**src/rtl/clk_div_rst_gen.sv**
```systemverilog
// Programmable 50%-duty clock divider with rise/fall strobes and a divided-domain reset hold.
// Optional build macro CLK_DIV_GATE_EN adds Clk_Gate_En to park Clk_Out high.
module clk_div_rst_gen #(
    parameter int DIV_W       = 8,
    parameter int DIV_DEFAULT = 50,
    parameter int RST_HOLD    = 4,
    parameter int HOLD_W      = 4
) (
    input  logic             Clk,
    input  logic             Rstn,
`ifdef CLK_DIV_GATE_EN
    input  logic             Clk_Gate_En,
`endif
    input  logic [DIV_W-1:0] Half_Period,
    input  logic             Load,
    output logic             Load_Ack,
    output logic             Clk_Out,
    output logic             Rise_Stb,
    output logic             Fall_Stb,
    output logic             Rst_Out
);

    localparam logic [DIV_W-1:0]  HALF_RST = DIV_W'(DIV_DEFAULT);
    localparam logic [HOLD_W:0]   HOLD_TGT = (HOLD_W+1)'(RST_HOLD);

    function automatic logic [DIV_W-1:0] clamp_half(input logic [DIV_W-1:0] v);
        return (v == '0) ? DIV_W'(1) : v;
    endfunction

    logic [1:0]        rst_sync;
    logic              rst_s_n;
    logic [DIV_W-1:0]  cnt;
    logic [DIV_W-1:0]  half;
    logic [DIV_W-1:0]  pend_val;
    logic              pend;
    logic [HOLD_W-1:0] hold_cnt;
    logic [HOLD_W:0]   hold_nxt;
    logic              gate_en;
    logic              at_end;
    logic              park;
    logic              fall_now;
    logic              rise_now;

`ifdef CLK_DIV_GATE_EN
    assign gate_en = Clk_Gate_En;
`else
    assign gate_en = 1'b1;
`endif

    // Assert asynchronously, release after two Clk edges
    always_ff @(posedge Clk or negedge Rstn) begin
        if (!Rstn) rst_sync <= 2'b00;
        else       rst_sync <= {rst_sync[0], 1'b1};
    end
    assign rst_s_n = rst_sync[1];

    // A parked clock only ever sits in its high phase, so a running low phase always finishes
    assign park     = Clk_Out && !gate_en;
    assign at_end   = (cnt == half - DIV_W'(1));
    assign fall_now = at_end && !park && Clk_Out;
    assign rise_now = at_end && !Clk_Out;
    assign hold_nxt = {1'b0, hold_cnt} + (HOLD_W+1)'(1);

    always_ff @(posedge Clk or negedge rst_s_n) begin
        if (!rst_s_n) begin
            cnt      <= '0;
            half     <= HALF_RST;
            pend     <= 1'b0;
            hold_cnt <= '0;
            Clk_Out  <= 1'b1;
            Rise_Stb <= 1'b0;
            Fall_Stb <= 1'b0;
            Load_Ack <= 1'b0;
            Rst_Out  <= 1'b1;
        end else begin
            Rise_Stb <= 1'b0;
            Fall_Stb <= 1'b0;
            Load_Ack <= 1'b0;

            if (park) begin
                cnt <= '0;
            end else if (at_end) begin
                cnt     <= '0;
                Clk_Out <= ~Clk_Out;
            end else begin
                cnt <= cnt + DIV_W'(1);
            end

            // New half-period only takes effect at a fall, so the high phase is never altered
            if (fall_now) begin
                Fall_Stb <= 1'b1;
                pend     <= 1'b0;
                if (pend) begin
                    half     <= pend_val;
                    Load_Ack <= 1'b1;
                end
            end
            if (Load) pend <= 1'b1;

            if (rise_now) Rise_Stb <= 1'b1;

            if (RST_HOLD == 0) begin
                Rst_Out <= 1'b0;
            end else if (rise_now && Rst_Out) begin
                hold_cnt <= hold_nxt[HOLD_W-1:0];
                if (hold_nxt == HOLD_TGT) Rst_Out <= 1'b0;
            end
        end
    end

    // Pending value is plain data; it is only consumed while pend is set
    always_ff @(posedge Clk) begin
        if (Load) pend_val <= clamp_half(Half_Period);
    end

endmodule

```
**config.mk**
```make
export PLATFORM = asap7
export DESIGN_NAME = clk_div_rst_gen
export DESIGN_NICKNAME = d
export VERILOG_FILES = /design/src/rtl/clk_div_rst_gen.sv
export SDC_FILE = /design/constraint.sdc
export NUM_CORES = 1
export LEC_CHECK = 0
export ABC_AREA = 1
export BUFFER_PORTS_ARGS = -buffer_cell BUFx2_ASAP7_75t_R
export CAP_MARGIN = 10
export CORE_MARGIN = 1
export CORE_UTILIZATION = 45
export CORNER = BC
export CTS_BUF_LIST = BUFx4_ASAP7_75t_R
export DETAILED_ROUTE_END_ITERATION = 8
export HOLD_SLACK_MARGIN = 12.0
export PLACE_DENSITY_LB_ADDON = 0.08
export SYNTH_ARGS = -nofsm -noshare
export SYNTH_HDL_FRONTEND = slang
export SYNTH_SLANG_ARGS = --single-unit
```
**constraint.sdc**
```tcl
# times in ps, capacitances in fF
create_clock -name Clk -period 260 [get_ports Clk]
set_input_delay 39 -clock Clk [delete_from_list [all_inputs] [get_ports Clk]]
set_output_delay 39 -clock Clk [all_outputs]
set_load 10 [all_outputs]
```
Word level (Yosys, flattened, before mapping)
Index checks and enable logic that the tools add are counted.

Bitwise gates (word level): 1. Equal/unequal tests: 2. Mux-type cells: 7. Reduce and logical (&&, ||, !) cells: 8. Add/sub/neg operators: 3.

Operators by type and width (count): $add 8x1->8 const B (1); $eq 8x8->1 (1); $logic_not 8->1 (1); $mux 8 (1); $sub 8x1->8 const B (1); $mux 1 (6); $add 4x1->5 const B (1); $eq 5x3->1 const B (1); $reduce_and 2->1 (2); $logic_and 1x1->1 (3); $reduce_bool 2->1 (1); $logic_not 1->1 (1); $not 1->1 (1).

Word-level logic and storage cells: 32. Output and inout port bits: 5. Bits in registers: 36. Input port bits: 11.

Logic depth before layout (Yosys ltp)
Gate-level depths: netlist of run 1.

Depth after elaboration: 5. Mapped depth: 12. Gate-level depth less buffers: 11.

Worst setup path after synthesis of run 1
OpenSTA, ideal clock, no wires.

Kind: register -> register. Start point: register half[2]. End point: register half[0]. Path buffers: 0. Required time: 244.9 ps. Period minus slack after synthesis: 233.3 ps. Data arrival time: 218.3 ps. Cell stages (with the launch flop): 9. Setup time: 15.1 ps. Setup slack: 26.7 ps. Cell sequence: DFFASRHQNx1 > NAND2x1 > NOR2x2 > XOR2x2 > XOR2x2 > NOR3x1 > NAND3x2 > OAI21x1 > NAND2x1.

Word-level cells in the longest chain between the ends: 4.

Ends and longest elaborated chain: start: declaration (line 33) `logic [DIV_W-1:0] half;`; start signal: assignment (line 94) `half <= pend_val;`; $sub 8x1->8 (line 59) `assign at_end = (cnt == half - DIV_W'(1));`; $eq 8x8->1 (line 59); $logic_and 1x1->1 (line 60) `assign fall_now = at_end && !park && Clk_Out;`; $reduce_and 2->1 (no line).

Every way passes these cells. A chain may end at the register's enable or synchronous reset.

Final worst setup path of run 1
Start point: register half[0]. End point: register half[7].

Same word-level chain as after synthesis.

==> results of run 1 <==
routing by layer:
metal  GRT usage  vias up  share of wire
M7             0        -              0
M6             0        0              0
M5        0.0199        0          0.027
M4        0.0169       12          0.040
M3         0.110       42           0.50
M2         0.122      996           0.43
M1             -      809              -
sequential cells by signal, summed over array words and instances, names as in the netlist:
name	cells
cnt	8
half	8
pend_val	8
hold_cnt	4
rst_sync	2
Clk_Out	1
Fall_Stb	1
Load_Ack	1
Rise_Stb	1
Rst_Out	1
pend	1
power groups by stage:
stage,Clock [mW],Sequential (mW),Combinational (mW)
finish,0.134,0.152,0.0263
global route,0.142,0.152,0.0280
CTS,0.137,0.152,0.0262
detailed placement,0,0.157,0.0227
global placement,0,0.157,0.0225
floorplan,0,0.156,0.0175
metrics by stage:
step                setup WS, ps  std cells
floorplan                   26.7        264
global placement            24.4        339
CTS                         21.8        358
detailed placement          24.1        339
global route                12.0        358
finish                      21.8        358
worst paths after layout:
kind | endpoint | slack [ps] | depth (start not counted)
max | half[7] | 22 | 8
min | rst_sync[0] | 19 | 4
max reg2reg | half[7] | 22 | 8
min reg2reg | rst_sync[1] | 32 | 1
max in group asynchronous | cnt[1] | 144 | 2
min in group Clk | pend_val[0] | 21 | 4
kinds of logic (layout without fill, tap and decap cells):
group	Yosys count	after routing
and+or+nand+nor	93	93
buffers and inverters	57	89
AOI/OAI and AO/OA	37	37
DFF	36	36
xor gates and xnor gates	12	12
other	1	29
worst reg2reg max path, stage by stage (launching register included):
cell	delay [ps]
DFFASRHQNx1	53
NAND2x2	20
NOR2x2	21
XOR2x2	31
XOR2x2	25
NOR3x1	20
NAND3x2	30
OAI21x1	13
NAND2x1	12
layout make-up:
cell class              instances  area (µm²)
clock inverters                 3       0.467
well taps                      62        1.81
inverters                      51        2.27
fillers                       390        32.7
multi-input cells             142        16.7
repair buffers                 30        2.25
flip-flops and latches         36        12.9
tie cells                      29        1.27
clock buffers                   5       0.510
cell usage after synthesis, types with 3 or more instances:
cell type / n
AND2x2: 4
AND3x1: 10
AO21x1: 12
AOI21x1: 6
BUFx2: 3
DFFASRHQNx1: 28
DFFHQNx1: 8
INVx1: 48
INVx2: 3
NAND2x1: 27
NAND3x1: 16
NAND3x2: 3
NOR2x1: 22
OAI21x1: 16
OR4x1: 3
XNOR2x2: 3
XOR2x2: 8
==> flow_summary.json, run 1 <==
{
  "cts_setup_buffers": 0,
  "rsz0062_at_grt": "no",
  "yosys.area.top_type_share": 0.325,
  "grt_pass1_wl_um": 790,
  "final_util": 0.539,
  "wl_m2_um": 192,
  "num_vias": 1859,
  "crit_type": "reg -> reg",
  "layout_commonest_cell": "INVx1",
  "synthArstFlopShare": 0.778,
  "slew_headroom": 0.655,
  "setup_viol": 0,
  "max-vdd-ir-drop_mv": 2.14,
  "sequentialPowerShare": 0.487,
  "clkPwrFrac": 0.429,
  "yosys.area_share.adder": 0,
  "wl_per_cell_um": 1.25,
  "yosys_warnings": 1,
  "period_needed_ps": 238,
  "p_leak_nw": 19.4,
  "postRouteWirelength_um": 447,
  "drt-vias-per-instance": 5.19,
  "synthXorXnorAreaFrac": 0.0594,
  "synth_flop_cell": "DFFASRHQNx1",
  "worstPathCellList": "NAND2x2 -> NOR2x2 -> XOR2x2 -> XOR2x2 -> NOR3x1 -> NAND3x2 -> OAI21x1 -> NAND2x1",
  "synth_comb_area_leader": "simple AND/OR/NAND/NOR gates",
  "synthCells": 236,
  "timing.setup.tns_ps": 0,
  "die_h_um": 10.5,
  "track_usage": 0.0552,
  "ys_ff_latch": 36,
  "required_ps": 289,
  "htree_levels": 2,
  "ctsHoldBuffers": 11,
  "cts_buffers": 5,
  "clockRootBuffer": "BUFx4",
  "yosysSeqAreaShare": 0.397,
  "worstPathArrival_ps": 267,
  "yosysTopAreaCell": "DFFASRHQNx1",
  "final_cell_mix": "INVx1 (48), TIEHIx1 (29), DFFASRHQNx1 (28), NAND2x1 (27), BUFx2 (26)",
  "critPathMaxStageDelay_ps": 53,
  "synth_simple_gate_area_share": 0.329,
  "dpl_cell_area_um2": 36.4,
  "dr_wl_m3_um": 223,
  "cp_slowest_cell": "DFFASRHQNx1",
  "sw_frac_of_total": 0.317,
  "final_nets": 306,
  "hp-class": "in -> async",
  "cts.sinks": 36,
  "combPwrFrac": 0.084,
  "start_util": 0.460,
  "clock_latency_ps": 43,
  "power_density_mw_per_mm2": 8160,
  "grt_pass1_vias": 1867,
  "skew_ps": 3.31,
  "crit_path_start_kind": "register",
  "dp_hpwl_um": 366,
  "critical-path-top-delay-family": "simple AND/OR/NAND/NOR gates",
  "cap_violations": 0,
  "finalHoldViolCount": 0,
  "syn_avg_cell_area_um2": 0.138,
  "clk_pin_slew_ps": 21,
  "report.final.slew_viol_count": 0,
  "post_cts_resized": 0,
  "crit_buf_inv": 0,
  "rows": 31,
  "firstDrtPassIters": 4,
  "grt_max_degree": 17,
  "synth_compound_area_frac": 0.123,
  "ant_nets": 0,
  "insertedDiodeCount": 0,
  "wl_m4_um": 18,
  "worst_slew_pin_slew_ps": 110,
  "drive_above_1_share": 0.223,
  "cts_tree": "done",
  "die_x_um": 10.5,
  "pin_count": 16,
  "r2r_start": "half[0]",
  "status": "completed",
  "clockBufferDepth": 2,
  "netlist_top_cells_area": "DFFASRHQNx1 (33%), NAND3x1 (7.9%), NAND2x1 (7.2%)",
  "place.gp.congestion": 0.551,
  "core_area_um2": 71.0,
  "fin_total_pwr_uw": 312,
  "cp_common_cell": "XOR2x2",
  "portBuffers": 15,
  "crit_fanout": 10,
  "first_iter_violations": 49,
  "crit_path_start": "half[0]",
  "fin_crit_sh": 0.916,
  "grt_remaining_overflow": 0,
  "drc_errors": 0,
  "crit_path_end_kind": "register",
  "timing.fmax_mhz": 4200,
  "timing.hold.ws_ps": 18.7,
  "die_area_um2": 111,
  "ys_types": 27,
  "final_area_um2": 38.2,
  "switchingPower_uw": 98.9,
  "syn_area_um2": 32.6,
  "syn2layout_area_growth_pct": 17.1,
  "p_int_uw": 213
}
No activity file was read; power rests on OpenSTA's default activity.
==> run 2, diff against run 1 <==
==> constraint.sdc (replaced) <==
# times in ps, capacitances in fF
create_clock -name Clk -period 260 [get_ports Clk]
set_input_delay 26 -clock Clk [delete_from_list [all_inputs] [get_ports Clk]]
set_output_delay 26 -clock Clk [all_outputs]
set_load 10 [all_outputs]
==> run 2 against run 1 <==
  * Maximum frequency is 0.16% higher
  * Register-to-register slack hardly changed
  * Combinational power is 21% higher
  * Count of clock-buffer cells in the layout stayed put
  * Critical path depth stayed put
  * Non-clock buffer count is 14 higher
  * Power is 1.6% higher
  * Sequential share of layout area is 0.88 points lower
  * Routed wire length is 2.0% higher
  * Highest routed layer unchanged
  * Sequential cell count stayed put
==> flow_summary.json, run 2 (synthesized netlist as in run 1, its figures left out) <==
{
  "skew_ps": 2.97,
  "drive_above_1_share": 0.258,
  "final_nets": 320,
  "die_h_um": 10.5,
  "rsz0062_at_grt": "no",
  "insertedDiodeCount": 0,
  "timing.fmax_mhz": 4210,
  "slew_headroom": 0.655,
  "reg_top3": "cnt: 8 flops, half: 8 flops, pend_val: 8 flops",
  "pre_cts_slack_ps": 24.1,
  "portBuffers": 15,
  "firstDrtPassIters": 4,
  "rows": 31,
  "worst_slew_pin_slew_ps": 110,
  "post_cts_resized": 0,
  "clk_pin_slew_ps": 20,
  "r2r_setup_slack_ps": 22,
  "track_usage": 0.0569,
  "worstPathArrival_ps": 267,
  "sequentialPowerShare": 0.480,
  "wl_per_cell_um": 1.23,
  "clockRootBuffer": "BUFx4",
  "clockBufferDepth": 2,
  "finalHoldViolCount": 0,
  "crit_type": "reg -> reg",
  "fin_crit_sh": 0.915,
  "syn2layout_area_growth_pct": 20.2,
  "p_leak_nw": 20.0,
  "grt_pass1_vias": 1922,
  "grt_max_degree": 17,
  "max-vdd-ir-drop_mv": 2.15,
  "htree_levels": 2,
  "place.gp.congestion": 0.551,
  "timing.setup.tns_ps": 0,
  "period_needed_ps": 238,
  "ant_nets": 0,
  "drt-vias-per-instance": 5.14,
  "power_density_mw_per_mm2": 8070,
  "status": "completed",
  "switchingPower_uw": 99.7,
  "combPwrFrac": 0.100,
  "p_int_uw": 217,
  "crit_path_start_kind": "register",
  "postRouteWirelength_um": 456,
  "report.final.slew_viol_count": 0,
  "num_vias": 1913,
  "die_area_um2": 111,
  "clkPwrFrac": 0.420,
  "die_x_um": 10.5,
  "dp_hpwl_um": 366,
  "setup_ws_ps": 22.2,
  "core_area_um2": 71.0,
  "hp-class": "in -> async",
  "setup_viol": 0,
  "pin_count": 16,
  "drc_errors": 0,
  "cts_buffers": 5,
  "cap_violations": 0,
  "crit_path_end_kind": "register",
  "grt_pass1_wl_um": 815,
  "start_util": 0.460,
  "cts_tree": "done",
  "clock_latency_ps": 42,
  "grt_remaining_overflow": 0,
  "crit_fanout": 10,
  "final_util": 0.553,
  "required_ps": 289,
  "layout_commonest_cell": "INVx1",
  "final_cell_mix": "INVx1 (48), BUFx2 (40), TIEHIx1 (29), DFFASRHQNx1 (28), NAND2x1 (27)",
  "cts.sinks": 36,
  "first_iter_violations": 41,
  "sw_frac_of_total": 0.315
}
run 2: cell count changes in the layout (fill, tap and decap cells not counted), sizes merged:
cell | before | now
BUF | 35 | 49
run 2: per-layer routing:
layer	vias to the layer above	routed length, µm	GRT usage
M1	837	-	-
M2	1024	193	0.125
M3	38	230	0.114
M4	14	18	0.0169
M5	0	14	0.0218
M6	0	0	0
M7	-	0	0
run 2: repair_timing:
item	4_1_cts	5_1_grt
endpoints found under the hold margin	11	0
setup buffers	0	0
hold buffers	25	0
run 2: final timing paths:
path	startpoint	to	cells past startpoint
min reg2reg	rst_sync[0]	rst_sync[1]	1
max in group asynchronous	rst_sync[1]	cnt[1]	2
max	half[0]	half[7]	8
max reg2reg	half[0]	half[7]	8
min in group Clk	Half_Period[5]	pend_val[5]	4
min	Rstn	rst_sync[0]	5
run 2: power by group through the flow:
| stage | combinational [mW] | clock [mW] | sequential, mW |
|---|---|---|---|
| floorplan | 0.0175 | 0 | 0.156 |
| global placement | 0.0225 | 0 | 0.157 |
| detailed placement | 0.0227 | 0 | 0.157 |
| CTS | 0.0316 | 0.137 | 0.152 |
| global route | 0.0338 | 0.142 | 0.152 |
| finish | 0.0318 | 0.133 | 0.152 |
run 2: layout make-up:
class                      instances  area [µm²]
clock buffer                       5       0.510
multi-input combinational        142        16.7
timing repair buffer              44        3.27
inverter                          51        2.27
tie                               29        1.27
sequential                        36        12.9
fill                             383        31.7
clock inverter                     3       0.467
tap                               62        1.81
run 2: per-stage QoR:
stage	instances	power, mW	hold slack, ps	instance area, µm²
final	372	0.317	17.5	39.2
after global routing	372	0.328	16.7	39.2
after CTS	372	0.321	16.9	39.2
after detailed placement	339	0.179	19.4	36.4
after global placement	339	0.179	19.3	36.4
after floorplan	264	0.174	9.10	33.9
run 2: critical path: stages (launching register included):
cell and delay, ps:
DFFASRHQNx1 53, NAND2x2 20, NOR2x2 21, XOR2x2 30, XOR2x2 25, NOR3x1 20
NAND3x2 30, OAI21x1 12, NAND2x1 12
==> run 3, diff against run 2 <==
Settings changed: ABC_AREA 1 to default.
==> run 3 against run 2 <==
  * Critical path depth is 3 lower
  * Via count is 11% lower
  * Routed wire length fell by 9.0%
  * Count of clock-buffer cells in the layout grew 1
  * Combinational power shrank 6.3%
  * Clock skew fell by 0.37 ps
  * Area after synthesis down 19%
  * Synthesized cell count fell by 27%
  * Cell count down 20%
  * Sequential power is essentially flat
  * Clock power is 4% lower
==> flow_summary.json, run 3 <==
{
  "drive_above_1_share": 0.355,
  "syn2layout_area_growth_pct": 22.3,
  "cap_violations": 0,
  "first_iter_violations": 31,
  "placed_cells": 269,
  "power_density_mw_per_mm2": 9630,
  "clockBufferDepth": 2,
  "fin_crit_sh": 0.917,
  "crit_path_start_kind": "register",
  "yosysMostFrequentCell": "INVx1",
  "period_needed_ps": 238,
  "synthCells": 173,
  "pin_count": 16,
  "yosysSeqAreaShare": 0.491,
  "setup_viol": 0,
  "crit_path_end_kind": "register",
  "clockRootBuffer": "BUFx4",
  "p_leak_nw": 16.3,
  "grt_pass1_wl_um": 704,
  "multiInputGateArea_um2": 11.5,
  "insertedDiodeCount": 0,
  "layout_commonest_cell": "BUFx2",
  "worst_slew_pin_slew_ps": 120,
  "num_vias": 1698,
  "synthXorXnorAreaFrac": 0.105,
  "die_h_um": 9.66,
  "start_util": 0.458,
  "hp-class": "in -> reg",
  "crit_buf_inv": 0,
  "synth_comb_area_leader": "simple AND/OR/NAND/NOR gates",
  "dp_hpwl_um": 314,
  "timing.hold.ws_ps": 18.9,
  "final_nets": 252,
  "sw_frac_of_total": 0.287,
  "ff2ff_path_depth": 5,
  "htree_levels": 2,
  "hold_depth": 4,
  "reg_top3": "cnt: 8 flops, half: 8 flops, pend_val: 8 flops",
  "synthTopCellsByCount": "INVx1 (29), DFFASRHQNx1 (28), OR4x1 (18), OA21x2 (16), NAND2x1 (13)",
  "max-vdd-ir-drop_mv": 2.73,
  "place.gp.congestion": 0.505,
  "switchingPower_uw": 89.0,
  "finalHoldViolCount": 0,
  "firstDrtPassIters": 4,
  "pre_cts_slack_ps": 23.2,
  "syn_avg_cell_area_um2": 0.152,
  "synth_simple_gate_area_share": 0.243,
  "yosysTopAreaCell": "DFFASRHQNx1",
  "yosys.area_share.adder": 0,
  "p_int_uw": 221,
  "netlist_top_cells_area": "DFFASRHQNx1 (40%), DFFHQNx1 (8.8%), OR4x1 (7.0%)",
  "skew_ps": 2.59,
  "synth_compound_area_frac": 0.0884,
  "timing.setup.tns_ps": 0,
  "post_cts_resized": 0,
  "critical-path-top-delay-family": "simple AND/OR/NAND/NOR gates",
  "fillerInstances": 311,
  "yosys_warnings": 1,
  "combPwrFrac": 0.096,
  "path_depth": 5,
  "worstPathCellList": "AND5x2 -> XNOR2x2 -> OR3x1 -> OR3x1 -> XNOR2x2",
  "worstPathArrival_ps": 266,
  "cts_tree": "done",
  "clkPwrFrac": 0.413,
  "syn_area_um2": 26.4,
  "cts.sinks": 36,
  "ys_ff_latch": 36,
  "clock_latency_ps": 41,
  "ant_nets": 0,
  "grt_remaining_overflow": 0,
  "portBuffers": 15,
  "die_x_um": 9.66,
  "regArea_um2": 12.9,
  "core_area_um2": 57.6,
  "crit_type": "reg -> reg",
  "timing.fmax_mhz": 4190,
  "sequentialPowerShare": 0.491,
  "cp_slowest_cell": "DFFASRHQNx1",
  "required_ps": 287,
  "synth_flop_cell": "DFFASRHQNx1",
  "setup_ws_ps": 21.6,
  "slew_headroom": 0.625,
  "postRouteWirelength_um": 415,
  "rsz0062_at_grt": "no",
  "final_cell_mix": "BUFx2 (36), TIEHIx1 (29), INVx1 (29), DFFASRHQNx1 (28), OR4x1 (18)",
  "clk_pin_slew_ps": 17,
  "track_usage": 0.0603,
  "crit_fanout": 11,
  "wl_per_cell_um": 1.39,
  "drc_errors": 0,
  "grt_max_degree": 19,
  "report.final.slew_viol_count": 0,
  "cts_buffers": 5,
  "die_area_um2": 93.2,
  "yosys.area.top_type_share": 0.402,
  "critPathMaxStageDelay_ps": 58,
  "ys_types": 28,
  "status": "completed",
  "rows": 28,
  "final_cells": 298,
  "drt-vias-per-instance": 5.70,
  "grt_pass1_vias": 1664,
  "synthArstFlopShare": 0.778
}
==> run 3: cell types whose count changed in the layout (fill, tap and decap cells not counted), moves of 4 or more <==
cell	delta
AO21x1	-11
AOI21x1	-4
BUFx2	-4
INVx1	-19
NAND2x1	-14
NAND3x1	-13
NOR2x1	-20
OA21x2	+15
OAI21x1	-15
OR3x1	+6
OR4x1	+15
==> run 3: final cells by class <==
type / instances / share of cell area
Clock inverter: 2 / 0.00407
Timing Repair Buffer: 39 / 0.0895
Sequential cell: 36 / 0.401
Tie cell: 29 / 0.0393
Clock buffer: 6 / 0.0190
Tap cell: 56 / 0.0506
Inverter: 29 / 0.0393
Multi-Input combinational cell: 101 / 0.357
==> run 3: kinds of logic after synthesis <==
family / Yosys count
AND/OR/NAND/NOR: 62
buffers and inverters: 35
flip-flops: 36
other: 1
AO/OA/AOI/OAI: 22
XOR/XNOR: 17
==> run 3: path summary, 6_finish.rpt <==
| path | to | from | slack, ps |
|---|---|---|---|
| hold / removal | pend_val[0] | Load | 19 |
| hold reg to reg | rst_sync[1] | rst_sync[0] | 33 |
| setup / recovery | Clk_Out | half[3] | 22 |
| max in group asynchronous | cnt[3] | rst_sync[1] | 141 |
| setup reg to reg | Clk_Out | half[3] | 22 |
| min in group asynchronous | rst_sync[0] | Rstn | 20 |
==> run 3: power groups by stage <==
stage	clock, mW	sequential [mW]	combinational, mW
2_1_floorplan	0	0.156	0.0169
3_3_place_gp	0	0.157	0.0224
3_5_place_dp	0	0.157	0.0227
4_1_cts	0.130	0.152	0.0296
5_1_grt	0.135	0.153	0.0318
6_report	0.128	0.152	0.0298
==> run 3: metrics by stage <==
step | util | area (µm²) | power (mW)
global route | 0.560 | 32.3 | 0.319
global placement | 0.521 | 30.0 | 0.179
detailed placement | 0.521 | 30.0 | 0.179
floorplan | - | 27.6 | 0.173
CTS | 0.560 | 32.3 | 0.312
finish | 0.560 | 32.3 | 0.311
==> run 3: per-layer routing <==
layer	GRT usage	up-vias	wire, µm
M1	-	676	-
M2	0.124	928	149
M3	0.132	73	224
M4	0.0186	21	27
M5	0.0175	0	13
M6	0	0	0
M7	0	-	0
==> run 3: what timing repair did <==
item,4_1_cts,5_1_grt
endpoints found under the setup margin,0,0
hold buffers,21,0
endpoints found under the hold margin,11,0
setup buffers,0,0
==> run 3: worst register-to-register path, delay by kind of cell, from the launching register on <==
kind,cells,stage delay [ps]
AND/OR/NAND/NOR,3,110
XOR/XNOR,2,57
flip-flops,1,58
